### src/rtl/midi_uart_rx_pkg.sv
// Shared definitions for the MIDI IN receive path: line rate, receiver
// FSM state encoding, MIDI status nibbles and the bit-vote helper.
`timescale 1ns/1ps
package midi_uart_rx_pkg;

  // Nominal MIDI line rate in bits per second
  localparam int MIDI_BAUD = 31250;

  // Status nibbles shared with the downstream message parser
  localparam logic [3:0] MIDI_NOTE_OFF = 4'h8;
  localparam logic [3:0] MIDI_NOTE_ON  = 4'h9;

  // Receiver FSM states
  typedef enum logic [2:0] {
    ST_IDLE  = 3'd0,
    ST_START = 3'd1,
    ST_DATA  = 3'd2,
    ST_STOP  = 3'd3,
    ST_BREAK = 3'd4
  } rx_state_t;

  // Two-out-of-three majority used to decide each bit from three samples
  function automatic logic majority3(input logic a, input logic b, input logic c);
    return (a & b) | (a & c) | (b & c);
  endfunction

endpackage

### src/rtl/midi_uart_rx_baud_tick.sv
// Oversampling tick generator for the MIDI receiver. Produces one tick
// every DIV enabled clocks; clr holds the divider at zero so the first
// tick after clr drops lands exactly DIV clocks later.
`timescale 1ns/1ps
module midi_baud_tick #(
  parameter int CLK_FREQ   = 50_000_000,
  parameter int BAUD       = 31250,
  parameter int OVERSAMPLE = 16
) (
  input  logic clk,
  input  logic ce,
  input  logic rst,
  input  logic clr,
  output logic tick
);

  localparam int DIV = CLK_FREQ / (BAUD * OVERSAMPLE);
  localparam int CW  = (DIV > 1) ? $clog2(DIV) : 1;
  localparam logic [CW-1:0] LAST = CW'(DIV - 1);

  logic [CW-1:0] cnt;

  // Free-running 0..DIV-1 counter, frozen by ce and parked at 0 by clr
  always_ff @(posedge clk) begin
    if (rst) begin
      cnt <= '0;
    end else if (ce) begin
      if (clr || cnt == LAST) cnt <= '0;
      else                    cnt <= cnt + 1'b1;
    end
  end

  assign tick = ce && !clr && (cnt == LAST);

endmodule

### src/rtl/midi_uart_rx.sv
// MIDI IN serial receiver (8N1, LSB first). Synchronizes the line,
// detects the start edge, majority-votes each bit around its centre and
// presents framed bytes on data/dv; bad stop bits raise frame_err once
// and the receiver then waits for the line to be released.
`timescale 1ns/1ps
module midi_uart_rx
  import midi_uart_rx_pkg::*;
#(
  parameter int CLK_FREQ   = 50_000_000,
  parameter int BAUD       = MIDI_BAUD,
  parameter int OVERSAMPLE = 16
) (
  input  logic       clk,
  input  logic       rst,
  input  logic       ce,
  input  logic       rx,
  output logic [7:0] data,
  output logic       dv,
  output logic       frame_err,
  output logic       busy
);

  localparam int H  = OVERSAMPLE / 2;
  localparam int TW = $clog2(OVERSAMPLE);
  localparam logic [TW-1:0] T_VOTE_A = TW'(H - 2);
  localparam logic [TW-1:0] T_VOTE_B = TW'(H - 1);
  localparam logic [TW-1:0] T_DECIDE = TW'(H);
  localparam logic [TW-1:0] T_LAST   = TW'(OVERSAMPLE - 1);

  logic          rx_meta;
  logic          rx_s;
  rx_state_t     state;
  logic [TW-1:0] tcnt;
  logic [2:0]    bitcnt;
  logic [7:0]    shreg;
  logic          vote_a;
  logic          vote_b;
  logic          tick;
  logic          decide;
  logic          vote;

  // Tick divider is held in IDLE so sampling is phase-aligned to the start edge
  midi_baud_tick #(
    .CLK_FREQ  (CLK_FREQ),
    .BAUD      (BAUD),
    .OVERSAMPLE(OVERSAMPLE)
  ) u_tick (
    .clk (clk),
    .ce  (ce),
    .rst (rst),
    .clr (state == ST_IDLE),
    .tick(tick)
  );

  // Two-flop synchronizer for the asynchronous line, reset to idle-high
  always_ff @(posedge clk) begin
    if (rst) begin
      rx_meta <= 1'b1;
      rx_s    <= 1'b1;
    end else if (ce) begin
      rx_meta <= rx;
      rx_s    <= rx_meta;
    end
  end

  // Third vote sample is the live synchronized line at the decision tick
  assign decide = tick && (tcnt == T_DECIDE);
  assign vote   = majority3(vote_a, vote_b, rx_s);

  // Receiver FSM with bit sampling, shift register and registered outputs
  always_ff @(posedge clk) begin
    if (rst) begin
      state     <= ST_IDLE;
      tcnt      <= '0;
      bitcnt    <= 3'd0;
      shreg     <= 8'h00;
      vote_a    <= 1'b1;
      vote_b    <= 1'b1;
      data      <= 8'h00;
      dv        <= 1'b0;
      frame_err <= 1'b0;
      busy      <= 1'b0;
    end else if (ce) begin
      dv        <= 1'b0;
      frame_err <= 1'b0;
      if (tick) begin
        if (tcnt == T_VOTE_A) vote_a <= rx_s;
        if (tcnt == T_VOTE_B) vote_b <= rx_s;
        tcnt <= (tcnt == T_LAST) ? '0 : tcnt + 1'b1;
      end
      case (state)
        ST_IDLE: begin
          tcnt <= '0;
          if (!rx_s) begin
            state <= ST_START;
            busy  <= 1'b1;
          end
        end
        ST_START: begin
          if (decide) begin
            if (!vote) begin
              state  <= ST_DATA;
              bitcnt <= 3'd0;
            end else begin
              state <= ST_IDLE;
              busy  <= 1'b0;
            end
          end
        end
        ST_DATA: begin
          if (decide) begin
            shreg <= {vote, shreg[7:1]};
            if (bitcnt == 3'd7) state <= ST_STOP;
            else                bitcnt <= bitcnt + 3'd1;
          end
        end
        ST_STOP: begin
          if (decide) begin
            if (vote) begin
              data  <= shreg;
              dv    <= 1'b1;
              state <= ST_IDLE;
              busy  <= 1'b0;
            end else begin
              frame_err <= 1'b1;
              state     <= ST_BREAK;
            end
          end
        end
        ST_BREAK: begin
          if (rx_s) begin
            state <= ST_IDLE;
            busy  <= 1'b0;
          end
        end
        default: begin
          state <= ST_IDLE;
          busy  <= 1'b0;
        end
      endcase
    end
  end

endmodule

### config.mk
export PLATFORM = ihp-sg13g2
export DESIGN_NAME = midi_uart_rx
export DESIGN_NICKNAME = d
export VERILOG_FILES = /design/src/rtl/midi_uart_rx_pkg.sv /design/src/rtl/midi_uart_rx_baud_tick.sv /design/src/rtl/midi_uart_rx.sv
export SDC_FILE = /design/constraint.sdc
export NUM_CORES = 1
export LEC_CHECK = 0
export ABC_AREA = 1
export BUFFER_PORTS_ARGS = -buffer_cell sg13g2_buf_2
export CAP_MARGIN = 20
export CORE_UTILIZATION = 60
export CTS_CLUSTER_DIAMETER = 100
export DETAILED_ROUTE_END_ITERATION = 16
export PLACE_DENSITY = 0.93
export SLEW_MARGIN = 20
export SYNTH_ARGS = -nofsm -noshare
export SYNTH_HDL_FRONTEND = slang
export SYNTH_HIERARCHICAL = 1
export SYNTH_SLANG_ARGS = --single-unit
export TNS_END_PERCENT = 5
### constraint.sdc
create_clock -name clk -period 2.9 [get_ports clk]
set_input_delay 0.58 -clock clk [delete_from_list [all_inputs] [get_ports clk]]
set_output_delay 0.58 -clock clk [all_outputs]
set_load 0.02 [all_outputs]
### ihp-sg13g2_excerpts/config.mk
# Excerpt of ihp-sg13g2/config.mk
# The design's config.mk overrides what is set with ?=.
export DONT_USE_CELLS += \
sg13g2_lgcp_1 \
sg13g2_sighold \
sg13g2_slgcp_1 \
sg13g2_dfrbp_2
export IO_PLACER_V ?= Metal2
export IO_PLACER_H ?= Metal3
export CORE_MARGIN ?= 17.5
export PLACE_DENSITY ?= 0.65
export MIN_ROUTING_LAYER    ?= Metal2
export MAX_ROUTING_LAYER    ?= Metal5
### ihp-sg13g2_excerpts/tech.lef
# Excerpt of ihp-sg13g2/lef/sg13g2_tech.lef
LAYER Metal1
  TYPE ROUTING ;
  DIRECTION HORIZONTAL ;
  PITCH 0.42 ;
  WIDTH 0.16 ;
END Metal1
LAYER Metal2
  TYPE ROUTING ;
  DIRECTION VERTICAL ;
  PITCH 0.48 ;
  WIDTH 0.20 ;
END Metal2
LAYER Metal3
  TYPE ROUTING ;
  DIRECTION HORIZONTAL ;
  PITCH 0.42 ;
  WIDTH 0.20 ;
END Metal3
LAYER Metal4
  TYPE ROUTING ;
  DIRECTION VERTICAL ;
  PITCH 0.48 ;
  WIDTH 0.20 ;
END Metal4
LAYER Metal5
  TYPE ROUTING ;
  DIRECTION HORIZONTAL ;
  PITCH 0.42 ;
  WIDTH 0.20 ;
END Metal5
# Excerpt of ihp-sg13g2/lef/sg13g2_stdcell.lef
SITE CoreSite
  CLASS CORE ;
  SIZE 0.48 BY 3.78 ;
END CoreSite
### ihp-sg13g2_excerpts/setRC.tcl
# Excerpt of ihp-sg13g2/setRC.tcl
# kohm/um and pF/um, for estimates until the routed wires are extracted.
set_layer_rc -layer Metal2 -resistance 2.53519E-03 -capacitance 1.69121E-04
set_layer_rc -layer Metal3 -resistance 1.54329E-03 -capacitance 1.82832E-04
set_layer_rc -layer Metal4 -resistance 6.31424E-04 -capacitance 1.66454E-04
set_layer_rc -layer Metal5 -resistance 6.84051E-04 -capacitance 8.57431E-05
set_wire_rc -signal -resistance 2.07259E-03 -capacitance 1.73072E-04
set_wire_rc -clock -resistance 2.48603E-03 -capacitance 1.44812E-04
### ihp-sg13g2_excerpts/cells.lib
/* Excerpt of the cell library that the flow read, with its values unchanged. Cells: for some kinds
   of gate, the type with the most total area after synthesis of run 1. It also covers part of the
   worst setup path after synthesis of run 1. Delay tables are given for some arcs of that path, cut
   to the rows and columns near its slews and loads. Where several tables fit an arc's edges, the
   slowest sets its delay; tables that set no delay on this path are left out. Other cells,
   attributes and tables are omitted. */
/* ihp-sg13g2/lib/sg13g2_stdcell_typ_1p20V_25C.lib */
library (sg13g2_stdcell_typ_1p20V_25C) {
  delay_model : table_lookup;
  capacitive_load_unit (1,pf);
  leakage_power_unit : "1pW";
  time_unit : "1ns";
  voltage_unit : "1V";
  nom_temperature : 25;
  nom_voltage : 1.2;
  operating_conditions (sg13g2_stdcell_typ_1p20V_25C) {
    process : 1;
    temperature : 25;
    voltage : 1.2;
  }
  lu_table_template (TIMING_DELAY_7x7ds1) {
    variable_1 : input_net_transition;
    variable_2 : total_output_net_capacitance;
  }
  cell (sg13g2_a21oi_2) {
    area : 14.5152;
    pin (Y) {
      direction : "output";
      function : "!((A1*A2)+B1)";
      timing () {
        related_pin : "B1";
        timing_sense : negative_unate;
        timing_type : combinational;
        when : "(A1 * !A2)";
        cell_rise (TIMING_DELAY_7x7ds1) {
          index_1 ("0.0186, 0.0966, 0.174");
          index_2 ("0.001, 0.0468");
          values ( \
            "0.0401992, 0.177198", \
            "0.0660543, 0.212434", \
            "0.0811689, 0.246335" \
          );
        }
      }
    }
    pin (A1) {
      direction : "input";
      capacitance : 0.00581304;
      rise_capacitance : 0.00575811;
      fall_capacitance : 0.00586796;
    }
    pin (A2) {
      direction : "input";
      capacitance : 0.00608028;
      rise_capacitance : 0.00617136;
      fall_capacitance : 0.0059892;
    }
    pin (B1) {
      direction : "input";
      capacitance : 0.00564011;
      rise_capacitance : 0.00578165;
      fall_capacitance : 0.00549856;
    }
  }
  cell (sg13g2_buf_8) {
    area : 23.5872;
    pin (X) {
      direction : "output";
      function : "A";
      timing () {
        related_pin : "A";
        timing_sense : positive_unate;
        timing_type : combinational;
        cell_rise (TIMING_DELAY_7x7ds1) {
          index_1 ("0.0966, 0.174, 0.3294");
          index_2 ("0.001, 0.1872, 0.312");
          values ( \
            "0.0936785, 0.167695, 0.211413", \
            "0.118276, 0.194256, 0.23788", \
            "0.153844, 0.234287, 0.277558" \
          );
        }
      }
    }
    pin (A) {
      direction : "input";
      capacitance : 0.00856578;
      rise_capacitance : 0.00870885;
      fall_capacitance : 0.00842272;
    }
  }
  cell (sg13g2_dfrbpq_1) {
    area : 48.9888;
    cell_leakage_power : 510.516;
    pin (Q) {
      direction : "output";
      function : "IQ";
    }
    pin (CLK) {
      direction : "input";
      capacitance : 0.00276968;
      rise_capacitance : 0.00296935;
      fall_capacitance : 0.00253673;
    }
    pin (D) {
      direction : "input";
      capacitance : 0.00141962;
      rise_capacitance : 0.00140953;
      fall_capacitance : 0.00142972;
    }
    pin (RESET_B) {
      direction : "input";
      capacitance : 0.00508666;
      rise_capacitance : 0.00509659;
      fall_capacitance : 0.00507838;
    }
    ff (IQ,IQN) {
      clear : "RESET_B'";
      clocked_on : "CLK";
      next_state : "D";
    }
  }
  cell (sg13g2_inv_1) {
    area : 5.4432;
    pin (Y) {
      direction : "output";
      function : "!(A)";
      timing () {
        related_pin : "A";
        timing_sense : negative_unate;
        timing_type : combinational;
        cell_rise (TIMING_DELAY_7x7ds1) {
          index_1 ("0.0186, 0.0966");
          index_2 ("0.001, 0.0234");
          values ( \
            "0.0205647, 0.0848969", \
            "0.0398334, 0.127379" \
          );
        }
      }
    }
    pin (A) {
      direction : "input";
      capacitance : 0.00286745;
      rise_capacitance : 0.0029192;
      fall_capacitance : 0.00281571;
    }
  }
  cell (sg13g2_nand2_1) {
    area : 7.2576;
    cell_leakage_power : 81.2456;
    pin (Y) {
      direction : "output";
      function : "!(A*B)";
    }
    pin (A) {
      direction : "input";
      capacitance : 0.00288593;
      rise_capacitance : 0.00292764;
      fall_capacitance : 0.00284422;
    }
    pin (B) {
      direction : "input";
      capacitance : 0.00297812;
      rise_capacitance : 0.00309603;
      fall_capacitance : 0.0028602;
    }
  }
  cell (sg13g2_nand2_2) {
    area : 10.8864;
    pin (Y) {
      direction : "output";
      function : "!(A*B)";
      timing () {
        related_pin : "B";
        timing_sense : negative_unate;
        timing_type : combinational;
        cell_fall (TIMING_DELAY_7x7ds1) {
          index_1 ("0.0966, 0.174, 0.3294");
          index_2 ("0.001, 0.0468");
          values ( \
            "0.0573555, 0.170153", \
            "0.0707263, 0.201703", \
            "0.0874377, 0.253501" \
          );
        }
      }
    }
    pin (A) {
      direction : "input";
      capacitance : 0.00559162;
      rise_capacitance : 0.00568422;
      fall_capacitance : 0.00549903;
    }
    pin (B) {
      direction : "input";
      capacitance : 0.00571313;
      rise_capacitance : 0.00595231;
      fall_capacitance : 0.00547395;
    }
  }
  cell (sg13g2_nand3_1) {
    area : 9.072;
    pin (Y) {
      direction : "output";
      function : "!(A*B*C)";
      timing () {
        related_pin : "A";
        timing_sense : negative_unate;
        timing_type : combinational;
        cell_fall (TIMING_DELAY_7x7ds1) {
          index_1 ("0.0186, 0.0966, 0.174");
          index_2 ("0.001, 0.0234");
          values ( \
            "0.0439296, 0.180243", \
            "0.0694206, 0.217081", \
            "0.0856332, 0.252329" \
          );
        }
      }
    }
    pin (A) {
      direction : "input";
      capacitance : 0.00287977;
      rise_capacitance : 0.00291574;
      fall_capacitance : 0.0028438;
    }
    pin (B) {
      direction : "input";
      capacitance : 0.00300949;
      rise_capacitance : 0.00311491;
      fall_capacitance : 0.00290407;
    }
    pin (C) {
      direction : "input";
      capacitance : 0.00297917;
      rise_capacitance : 0.00310025;
      fall_capacitance : 0.00285809;
    }
  }
  cell (sg13g2_nor2_1) {
    area : 7.2576;
    cell_leakage_power : 82.9235;
    pin (Y) {
      direction : "output";
      function : "!(A+B)";
    }
    pin (A) {
      direction : "input";
      capacitance : 0.00304068;
      rise_capacitance : 0.00301218;
      fall_capacitance : 0.00306918;
    }
    pin (B) {
      direction : "input";
      capacitance : 0.00291906;
      rise_capacitance : 0.00299277;
      fall_capacitance : 0.00284534;
    }
  }
  cell (sg13g2_nor3_1) {
    area : 9.072;
    pin (Y) {
      direction : "output";
      function : "!(A+B+C)";
      timing () {
        related_pin : "A";
        timing_sense : negative_unate;
        timing_type : combinational;
        cell_rise (TIMING_DELAY_7x7ds1) {
          index_1 ("0.0186, 0.0966");
          index_2 ("0.001, 0.0234, 0.039");
          values ( \
            "0.0767666, 0.275602, 0.412142", \
            "0.10234, 0.302984, 0.439952" \
          );
        }
      }
    }
    pin (A) {
      direction : "input";
      capacitance : 0.00301098;
      rise_capacitance : 0.00297013;
      fall_capacitance : 0.00305182;
    }
    pin (B) {
      direction : "input";
      capacitance : 0.00302226;
      rise_capacitance : 0.00301265;
      fall_capacitance : 0.00303188;
    }
    pin (C) {
      direction : "input";
      capacitance : 0.00289876;
      rise_capacitance : 0.00297618;
      fall_capacitance : 0.00282134;
    }
  }
  cell (sg13g2_o21ai_1) {
    area : 9.072;
    pin (Y) {
      direction : "output";
      function : "!((A1+A2)*B1)";
      timing () {
        related_pin : "A2";
        timing_sense : negative_unate;
        timing_type : combinational;
        cell_fall (TIMING_DELAY_7x7ds1) {
          index_1 ("0.0186, 0.0966, 0.174");
          index_2 ("0.001, 0.0234");
          values ( \
            "0.0393224, 0.133673", \
            "0.0625656, 0.168741", \
            "0.0752713, 0.197652" \
          );
        }
      }
    }
    pin (A1) {
      direction : "input";
      capacitance : 0.00337155;
      rise_capacitance : 0.00346418;
      fall_capacitance : 0.00327892;
    }
    pin (A2) {
      direction : "input";
      capacitance : 0.0033406;
      rise_capacitance : 0.00352754;
      fall_capacitance : 0.00315366;
    }
    pin (B1) {
      direction : "input";
      capacitance : 0.00320963;
      rise_capacitance : 0.00329962;
      fall_capacitance : 0.00311964;
    }
  }
}
# Use of the excerpt's cells after synthesis of run 1
synth_cell_usage:
  columns: ["cell", "n", "area_um2"]
  rows:
  - ["dfrbpq_1", 40, 1959.6]
  - ["nand2_1", 44, 319.3]
  - ["nor2_1", 34, 246.8]
  - ["inv_1", 27, 147.0]
  - ["nand3_1", 15, 136.1]
  - ["o21ai_1", 13, 117.9]
  - ["nand2_2", 6, 65.3]
  - ["nor3_1", 6, 54.4]
  - ["a21oi_2", 2, 29.0]
  - ["buf_8", 1, 23.6]
  - ["other types (16)", 73, 792.9]
  - ["total", 261, 3891.9]

# Slew, load and delay along the worst setup path after synthesis of run 1
# No wires, ideal clock.
synth_launch:
  path_kind: "input-to-reg"
  input_arrival_ns: 0.5800
synth_path_arcs:
  columns: ["cell", "arc", "edge_in_out", "in_slew_ns", "output_load_pF", "cell_delay_ns", "t_out_ns"]
  rows:
  - ["inv_4", "A -> Y", "rise -> fall", 0.0000, 0.0183, 0.0216, 0.6016]
  - ["nor3_1", "A -> Y", "fall -> rise", 0.0171, 0.0090, 0.1477, 0.7493]
  - ["nand2_2", "B -> Y", "rise -> fall", 0.1543, 0.0059, 0.0808, 0.8301]
  - ["inv_1", "A -> Y", "fall -> rise", 0.0452, 0.0029, 0.0333, 0.8634]
  - ["nand3_1", "A -> Y", "rise -> fall", 0.0257, 0.0137, 0.1241, 0.9876]
  - ["nor3_2", "C -> Y", "fall -> rise", 0.1367, 0.0324, 0.2291, 1.2166]
  - ["buf_8", "A -> X", "rise -> rise", 0.2425, 0.0370, 0.1490, 1.3657]
  - ["o21ai_1", "A2 -> Y", "rise -> fall", 0.0416, 0.0055, 0.0658, 1.4315]
  - ["a21oi_2", "B1 -> Y", "fall -> rise", 0.0548, 0.0014, 0.0535, 1.4850]
synth_path_end:
  arrival_time_ns: 1.4850
  t_required_ns: 2.7784
  path_slack_ns: 1.2934

==> out/results.ini, run 1 <==
[outcome]
status=finished clean

[pwr]
switching_share_pct=17.0
power.density_nw_per_um2=246
p_seq_share_pct=70.3
cellInternalPower_w=0.000904
vdd_ir_drop_max_v=0.00189
power_frac_comb_pct=9.0
clock_power_share_pct=20.7
p_leak_nw=123
p_sw_w=0.000186

[sta]
setup_viol=0
timing.setup.tns_ps=0
fin_crit_ps=1820
slew_headroom_pct=92.2
finalHoldViolCount=0
fin_crit_sh_pct=62.6
rsz0062_at_grt=false
fmax_mhz=551
fin_skew_ps=4.19
slew_viol_final=0
drv_fanout=0
worstMarginPinSlew_ps=195

[worst_setup_path]
crit_cells=13
worst_path_max_delay_cell=dfrbpq_1
start_kind=register
critical_path_required_ps=2990
reg2reg_slack_ps=1080
cp_num_buf_inv=5
reg2regPathDepth=13
worstPathArrival_ps=1900
crit_chain=inv_2, nand2_1, inv_1, nor3_1, nand2_2, inv_1, nand3_1, nor2_2, nand2_2, buf_1, inv_4, nor2_1, nor3_2
endpoint_kind=register
critPathKind=register to register
cp_top_family=simple AND/OR/NAND/NOR gates
cp_max_fo=8
critPathMaxStageDelay_ps=250

[logic_synthesis]
syn_avg_cell_area_um2=14.9
synth-seq-cells=40
synthTopCellsByArea=dfrbpq_1 (50%), nand2_1 (8.2%), nor2_1 (6.3%)
yosysWarnings=4
synth_top_cell_area_share_pct=50.3
ys_types=26
synthesis.area_um2=3890
yosysTopAreaCell=dfrbpq_1
ys_seq_area_share_pct=50.3
syn_inst=261

[final_layout]
layout_common_cells=nand2_1 (44), dfrbpq_1 (40), tiehi (40)
final_cells=325
diodes=0
layout-drive-gt1-share_pct=16.3
final_common_cell=nand2_1
nets=331
area_growth_pct=13.7

[cts]
ctsResizeCount=0
clk_pin_slew_ps=40
clock_latency_ps=220
cts_buffer_depth=2
cts_buffers=9
cts_tree=done
cts_root_buf=buf_4
htree_levels=3
cts.sinks=40
cts_hold_buf=0
postCtsSetupBuffers=0

[detailed_routing]
route.detailed.drc=0
drtAntennaViolNets=0
dr.pass1.iters=4
vias_per_cell=5.63
first_iter_violations=150
wire_per_inst_um=18.1
wl_um=5890
vias=1831

[hold_path]
hp-class=register to register
hold_depth=2

[grt]
grt_start_max_net_pins=9
grt_usage_pct=6.67
grt_antenna_before_repair=0
grt_pass1_vias=1785
grt_pass1_wl_um=10100
grt_remaining_overflow=0

[floorplan]
die_y_um=116
ios=15
core.rowCount=20
die_w_um=116
taps=0
dieArea_um2=13300
core_area_um2=6060
start_util_pct=64.2

[placement]
port_buffers=14
dp.cells=316
place_congestion=0.461
post-dp-hpwl_um=4570

[job]
maxCapViolCount=0

==> layout make-up <==
cell class,count,area [um2]
Timing Repair Buffer,21,178
Clock buffer,9,131
Sequential cell,40,1960
Tie cell,40,290
Inverter,33,198
Fill cell,281,1640
Multi-Input combinational cell,182,1670
==> cells by family after synthesis <==
group	after synthesis	synth area share (%)
simple gates	139	31.9
flops	40	50.3
compound gates	39	9.46
buf+inv	37	6.43
xor+xnor	4	1.49
other cells	2	0.373
==> per-stage QoR <==
step	power (W)	hold WS [ps]	area, um2	utilization (%)	setup slack (ps)
final	0.00109	296	4420	73.0	1080
after global routing	0.00113	322	4420	73.0	857
after CTS	0.00110	299	4420	73.0	1100
after detailed placement	0.000870	288	4290	70.8	898
after global placement	0.000867	283	4290	70.8	1040
after floorplan	0.000847	265	4170	-	1290
==> cell usage after synthesis (all sizes together) <==
cell type,instances
nand4,3
nand2,50
xor2,2
o21ai,13
nand3b,3
inv,33
nor3,18
nor2b,7
a21oi,25
buf,4
nand2b,4
and2,1
tiehi,2
xnor2,2
dfrbpq,40
a21o,1
nor2,38
nand3,15
==> per-layer routing <==
layer	global-route usage [%]	routed length (um)
Metal2	17.7	3140
Metal3	9.72	2490
Metal4	0.350	262
Metal5	0	0
==> power groups by stage <==
stage	Clock [W]	Sequential, W	Combinational (W)
global route	0.000255	0.000766	0.000112
floorplan	0	0.000774	0.0000737
global placement	0	0.000774	0.0000930
CTS	0.000234	0.000765	0.0000962
detailed placement	0	0.000774	0.0000959
finish	0.000225	0.000766	0.0000981
==> state kept, by name, summed over array words and instances (netlist names) <==
register / count
bitcnt: 3
tcnt: 4
frame_err: 1
dv: 1
rx_s: 1
busy: 1
rx_meta: 1
shreg: 8
data: 8
vote_a: 1
u_tick/cnt: 7
state: 3
vote_b: 1
==> path summary, 6_finish.rpt <==
path,from,end
setup / recovery,state[2],data[5]
hold / removal,bitcnt[2],bitcnt[2]
setup reg to reg,state[2],data[5]
hold reg to reg,bitcnt[2],bitcnt[2]
==> worst register-to-register path, delay by kind of cell, from the launching register on <==
family                 cells  stage delay [ps]
buffers and inverters      5              440
flip-flops                 1              250
AND/OR/NAND/NOR            8              990
(Power assumes the default switching activity.)
==> run 2: changes to the inputs <==
--- a/config.mk
+++ b/config.mk
@@ -8,10 +8,10 @@
 export ABC_AREA = 1
 export BUFFER_PORTS_ARGS = -buffer_cell sg13g2_buf_2
 export CAP_MARGIN = 20
-export CORE_UTILIZATION = 60
+export CORE_UTILIZATION = 54
 export CTS_CLUSTER_DIAMETER = 100
 export DETAILED_ROUTE_END_ITERATION = 16
-export PLACE_DENSITY = 0.93
+export PLACE_DENSITY = 0.89
 export SLEW_MARGIN = 20
 export SYNTH_ARGS = -nofsm -noshare
 export SYNTH_HDL_FRONTEND = slang
==> constraint.sdc (replaced) <==
create_clock -name clk -period 1.48 [get_ports clk]
set_input_delay 0.296 -clock clk [delete_from_list [all_inputs] [get_ports clk]]
set_output_delay 0.296 -clock clk [all_outputs]
set_load 0.02 [all_outputs]
==> run 2 against run 1 <==
Sequential cell count unchanged. Critical path depth down 2. Combinational power up 110%. Sequential power up 96%. Global-route usage down 0.39 points. Clock-buffer cell count unchanged. Hold slack worse by 13 ps.
==> out/results.ini, run 2 (synthesized netlist as in run 1, its figures left out) <==
[floorplan]
dieArea_um2=14400  ; was 13300 um2
die_y_um=120  ; was 116 um
start_util_pct=55.4  ; was 64.2%
taps=0  ; unchanged
die_w_um=120  ; was 116 um
ios=15  ; unchanged
core_area_um2=7030  ; was 6060 um2
core.rowCount=22  ; was 20

[cts]
clock_latency_ps=230  ; was 220 ps
cts_buffers=9  ; unchanged
cts_hold_buf=0  ; unchanged
cts_root_buf=buf_4  ; unchanged
cts_tree=done  ; unchanged
cts.sinks=40  ; unchanged
cts_buffer_depth=2  ; unchanged
htree_levels=3  ; unchanged
clk_pin_slew_ps=40  ; about the same

[sta]
setup_viol=0  ; unchanged
worstMarginPinSlew_ps=196  ; was 195 ps
fin_crit_ps=1420  ; was 1820 ps
timing.setup.tns_ps=0  ; unchanged
fmax_mhz=704  ; was 551 MHz
rsz0062_at_grt=true  ; was false
drv_fanout=0  ; unchanged
slew_headroom_pct=92.2  ; about the same
slew_viol_final=0  ; unchanged
fin_skew_ps=7.04  ; was 4.19 ps
finalHoldViolCount=0  ; unchanged
fin_crit_sh_pct=95.9  ; was 62.6%

[placement]
dp.cells=327  ; was 316
post-dp-hpwl_um=4670  ; was 4570 um
port_buffers=14  ; unchanged
dpl_cell_area_um2=4380  ; was 4290 um2
place_congestion=0.467  ; was 0.461

[pwr]
clock_power_share_pct=20.9  ; was 20.7%
power_frac_comb_pct=9.6  ; was 9.0%
power.density_nw_per_um2=465  ; was 246 nW/um2
p_sw_w=0.000377  ; was 0.000186 W
vdd_ir_drop_max_v=0.00521  ; was 0.00189 V
p_seq_share_pct=69.5  ; was 70.3%
cellInternalPower_w=0.00178  ; was 0.000904 W
switching_share_pct=17.4  ; was 17.0%
p_leak_nw=170  ; was 123 nW

[outcome]
status=finished clean  ; unchanged

[worst_setup_path]
worstPathArrival_ps=1510  ; was 1900 ps
cp_max_fo=8  ; unchanged
endpoint_kind=register  ; unchanged
reg2reg_slack_ps=60  ; was 1080 ps
worstReg2RegEnd=shreg[1]  ; was data[5]
critical_path_required_ps=1570  ; was 2990 ps
critPathKind=register to register  ; unchanged
start_kind=register  ; unchanged
reg2regPathDepth=11  ; was 13
r2r-start=u_tick/cnt[0]  ; was state[2]

[detailed_routing]
metal3_length_um=2570  ; was 2490 um
wire_per_inst_um=17.7  ; was 18.1 um
route.detailed.drc=0  ; unchanged
metal2_length_um=3350  ; was 3140 um
drtAntennaViolNets=0  ; unchanged
metal4_length_um=179  ; was 262 um
wl_um=6100  ; was 5890 um
vias=1803  ; was 1831
vias_per_cell=5.23  ; was 5.63
dr.pass1.iters=4  ; unchanged
first_iter_violations=82  ; was 150

[final_layout]
layout_common_cells=nand2_1 (43), tiehi (40), dfrbpq_1 (35)  ; was nand2_1 (44), dfrbpq_1 (40), tiehi (40)
area_growth_pct=19.3  ; was 13.7%
top_regs=data (8), shreg (8), u_tick/cnt (7)  ; unchanged
fin_area_um2=4640  ; was 4420 um2
diodes=0  ; unchanged
nFillCells=354  ; was 281
final_cells=345  ; was 325
post-route-util_pct=66.1  ; was 73.0%
nets=351  ; was 331
layout-drive-gt1-share_pct=19.4  ; was 16.3%
final_common_cell=nand2_1  ; unchanged

[hold_path]
hp-class=primary input to register  ; was register to register
hold_depth=3  ; was 2
whs_endpoint=rx_meta  ; was bitcnt[2]
min-delay-start=rx  ; was bitcnt[2]

[grt]
grt_pass1_vias=1803  ; was 1785
grt_pass1_wl_um=10000  ; was 10100 um
grt_remaining_overflow=0  ; unchanged
grt_antenna_before_repair=0  ; unchanged
grt_start_max_net_pins=9  ; unchanged
grt_usage_pct=6.28  ; was 6.67%

[job]
maxCapViolCount=0  ; unchanged

==> run 2: routing by layer <==
layer | global-route usage [%] | part of all wire [%]
Metal2 | 16.2 | 55
Metal3 | 9.69 | 42
Metal5 | 0 | 0
Metal4 | 0 | 2.9
==> run 2: what timing repair did <==
action	CTS	global route
pin swaps	0	5
setup endpoints to repair	4	20
gates resized for setup	2	15
setup buffers	0	9
==> run 2: worst max path at each step <==
stage / from / endpoint / slack (ps) / depth (start not counted)
3_5_place_dp: ce / shreg[1] / 7 / 10
4_1_cts: u_tick/cnt[0] / data[3] / 60 / 13
2_1_floorplan: u_tick/cnt[0] / shreg[5] / 60 / 11
3_3_place_gp: ce / shreg[5] / 60 / 10
5_1_grt: u_tick/cnt[0] / shreg[1] / -40 / 11
6_report: u_tick/cnt[0] / shreg[1] / 60 / 11
==> run 2: metrics by stage <==
step / total power (W) / hold WS [ps] / worst slack [ps]
finish: 0.00216 / 283 / 60.4
CTS: 0.00216 / 273 / 56.6
global route: 0.00225 / 269 / -41.7
global placement: 0.00171 / 280 / 57.3
floorplan: 0.00166 / 265 / 61.9
detailed placement: 0.00172 / 289 / 6.59
==> run 2: cell type report <==
cell class	count	area (um2)	area share, %
flip-flops and latches	40	1970	42.4
multi-input cells	182	1690	36.4
repair buffers	41	365	7.85
tie cells	40	290	6.25
inverters	33	200	4.30
clock buffers	9	131	2.81
==> run 2: power groups by stage <==
| stage | combinational (W) | clock (W) | sequential (W) |
|---|---|---|---|
| 5_1_grt | 0.000238 | 0.000508 | 0.00150 |
| 6_report | 0.000208 | 0.000451 | 0.00150 |
| 3_5_place_dp | 0.000199 | 0 | 0.00152 |
| 3_3_place_gp | 0.000195 | 0 | 0.00152 |
| 4_1_cts | 0.000201 | 0.000465 | 0.00150 |
| 2_1_floorplan | 0.000144 | 0 | 0.00152 |
==> run 2: critical path, stage by stage, from the launching register on <==
cell and delay (ps):
dfrbpq_2 190, nand2_2 60, nor2_2 60, nand2_2 80, nor3_2 130, nand2_2 70, inv_2 30, nand3_1 160
nor3_2 220, buf_8 140, o21ai_1 60, a21oi_1 90
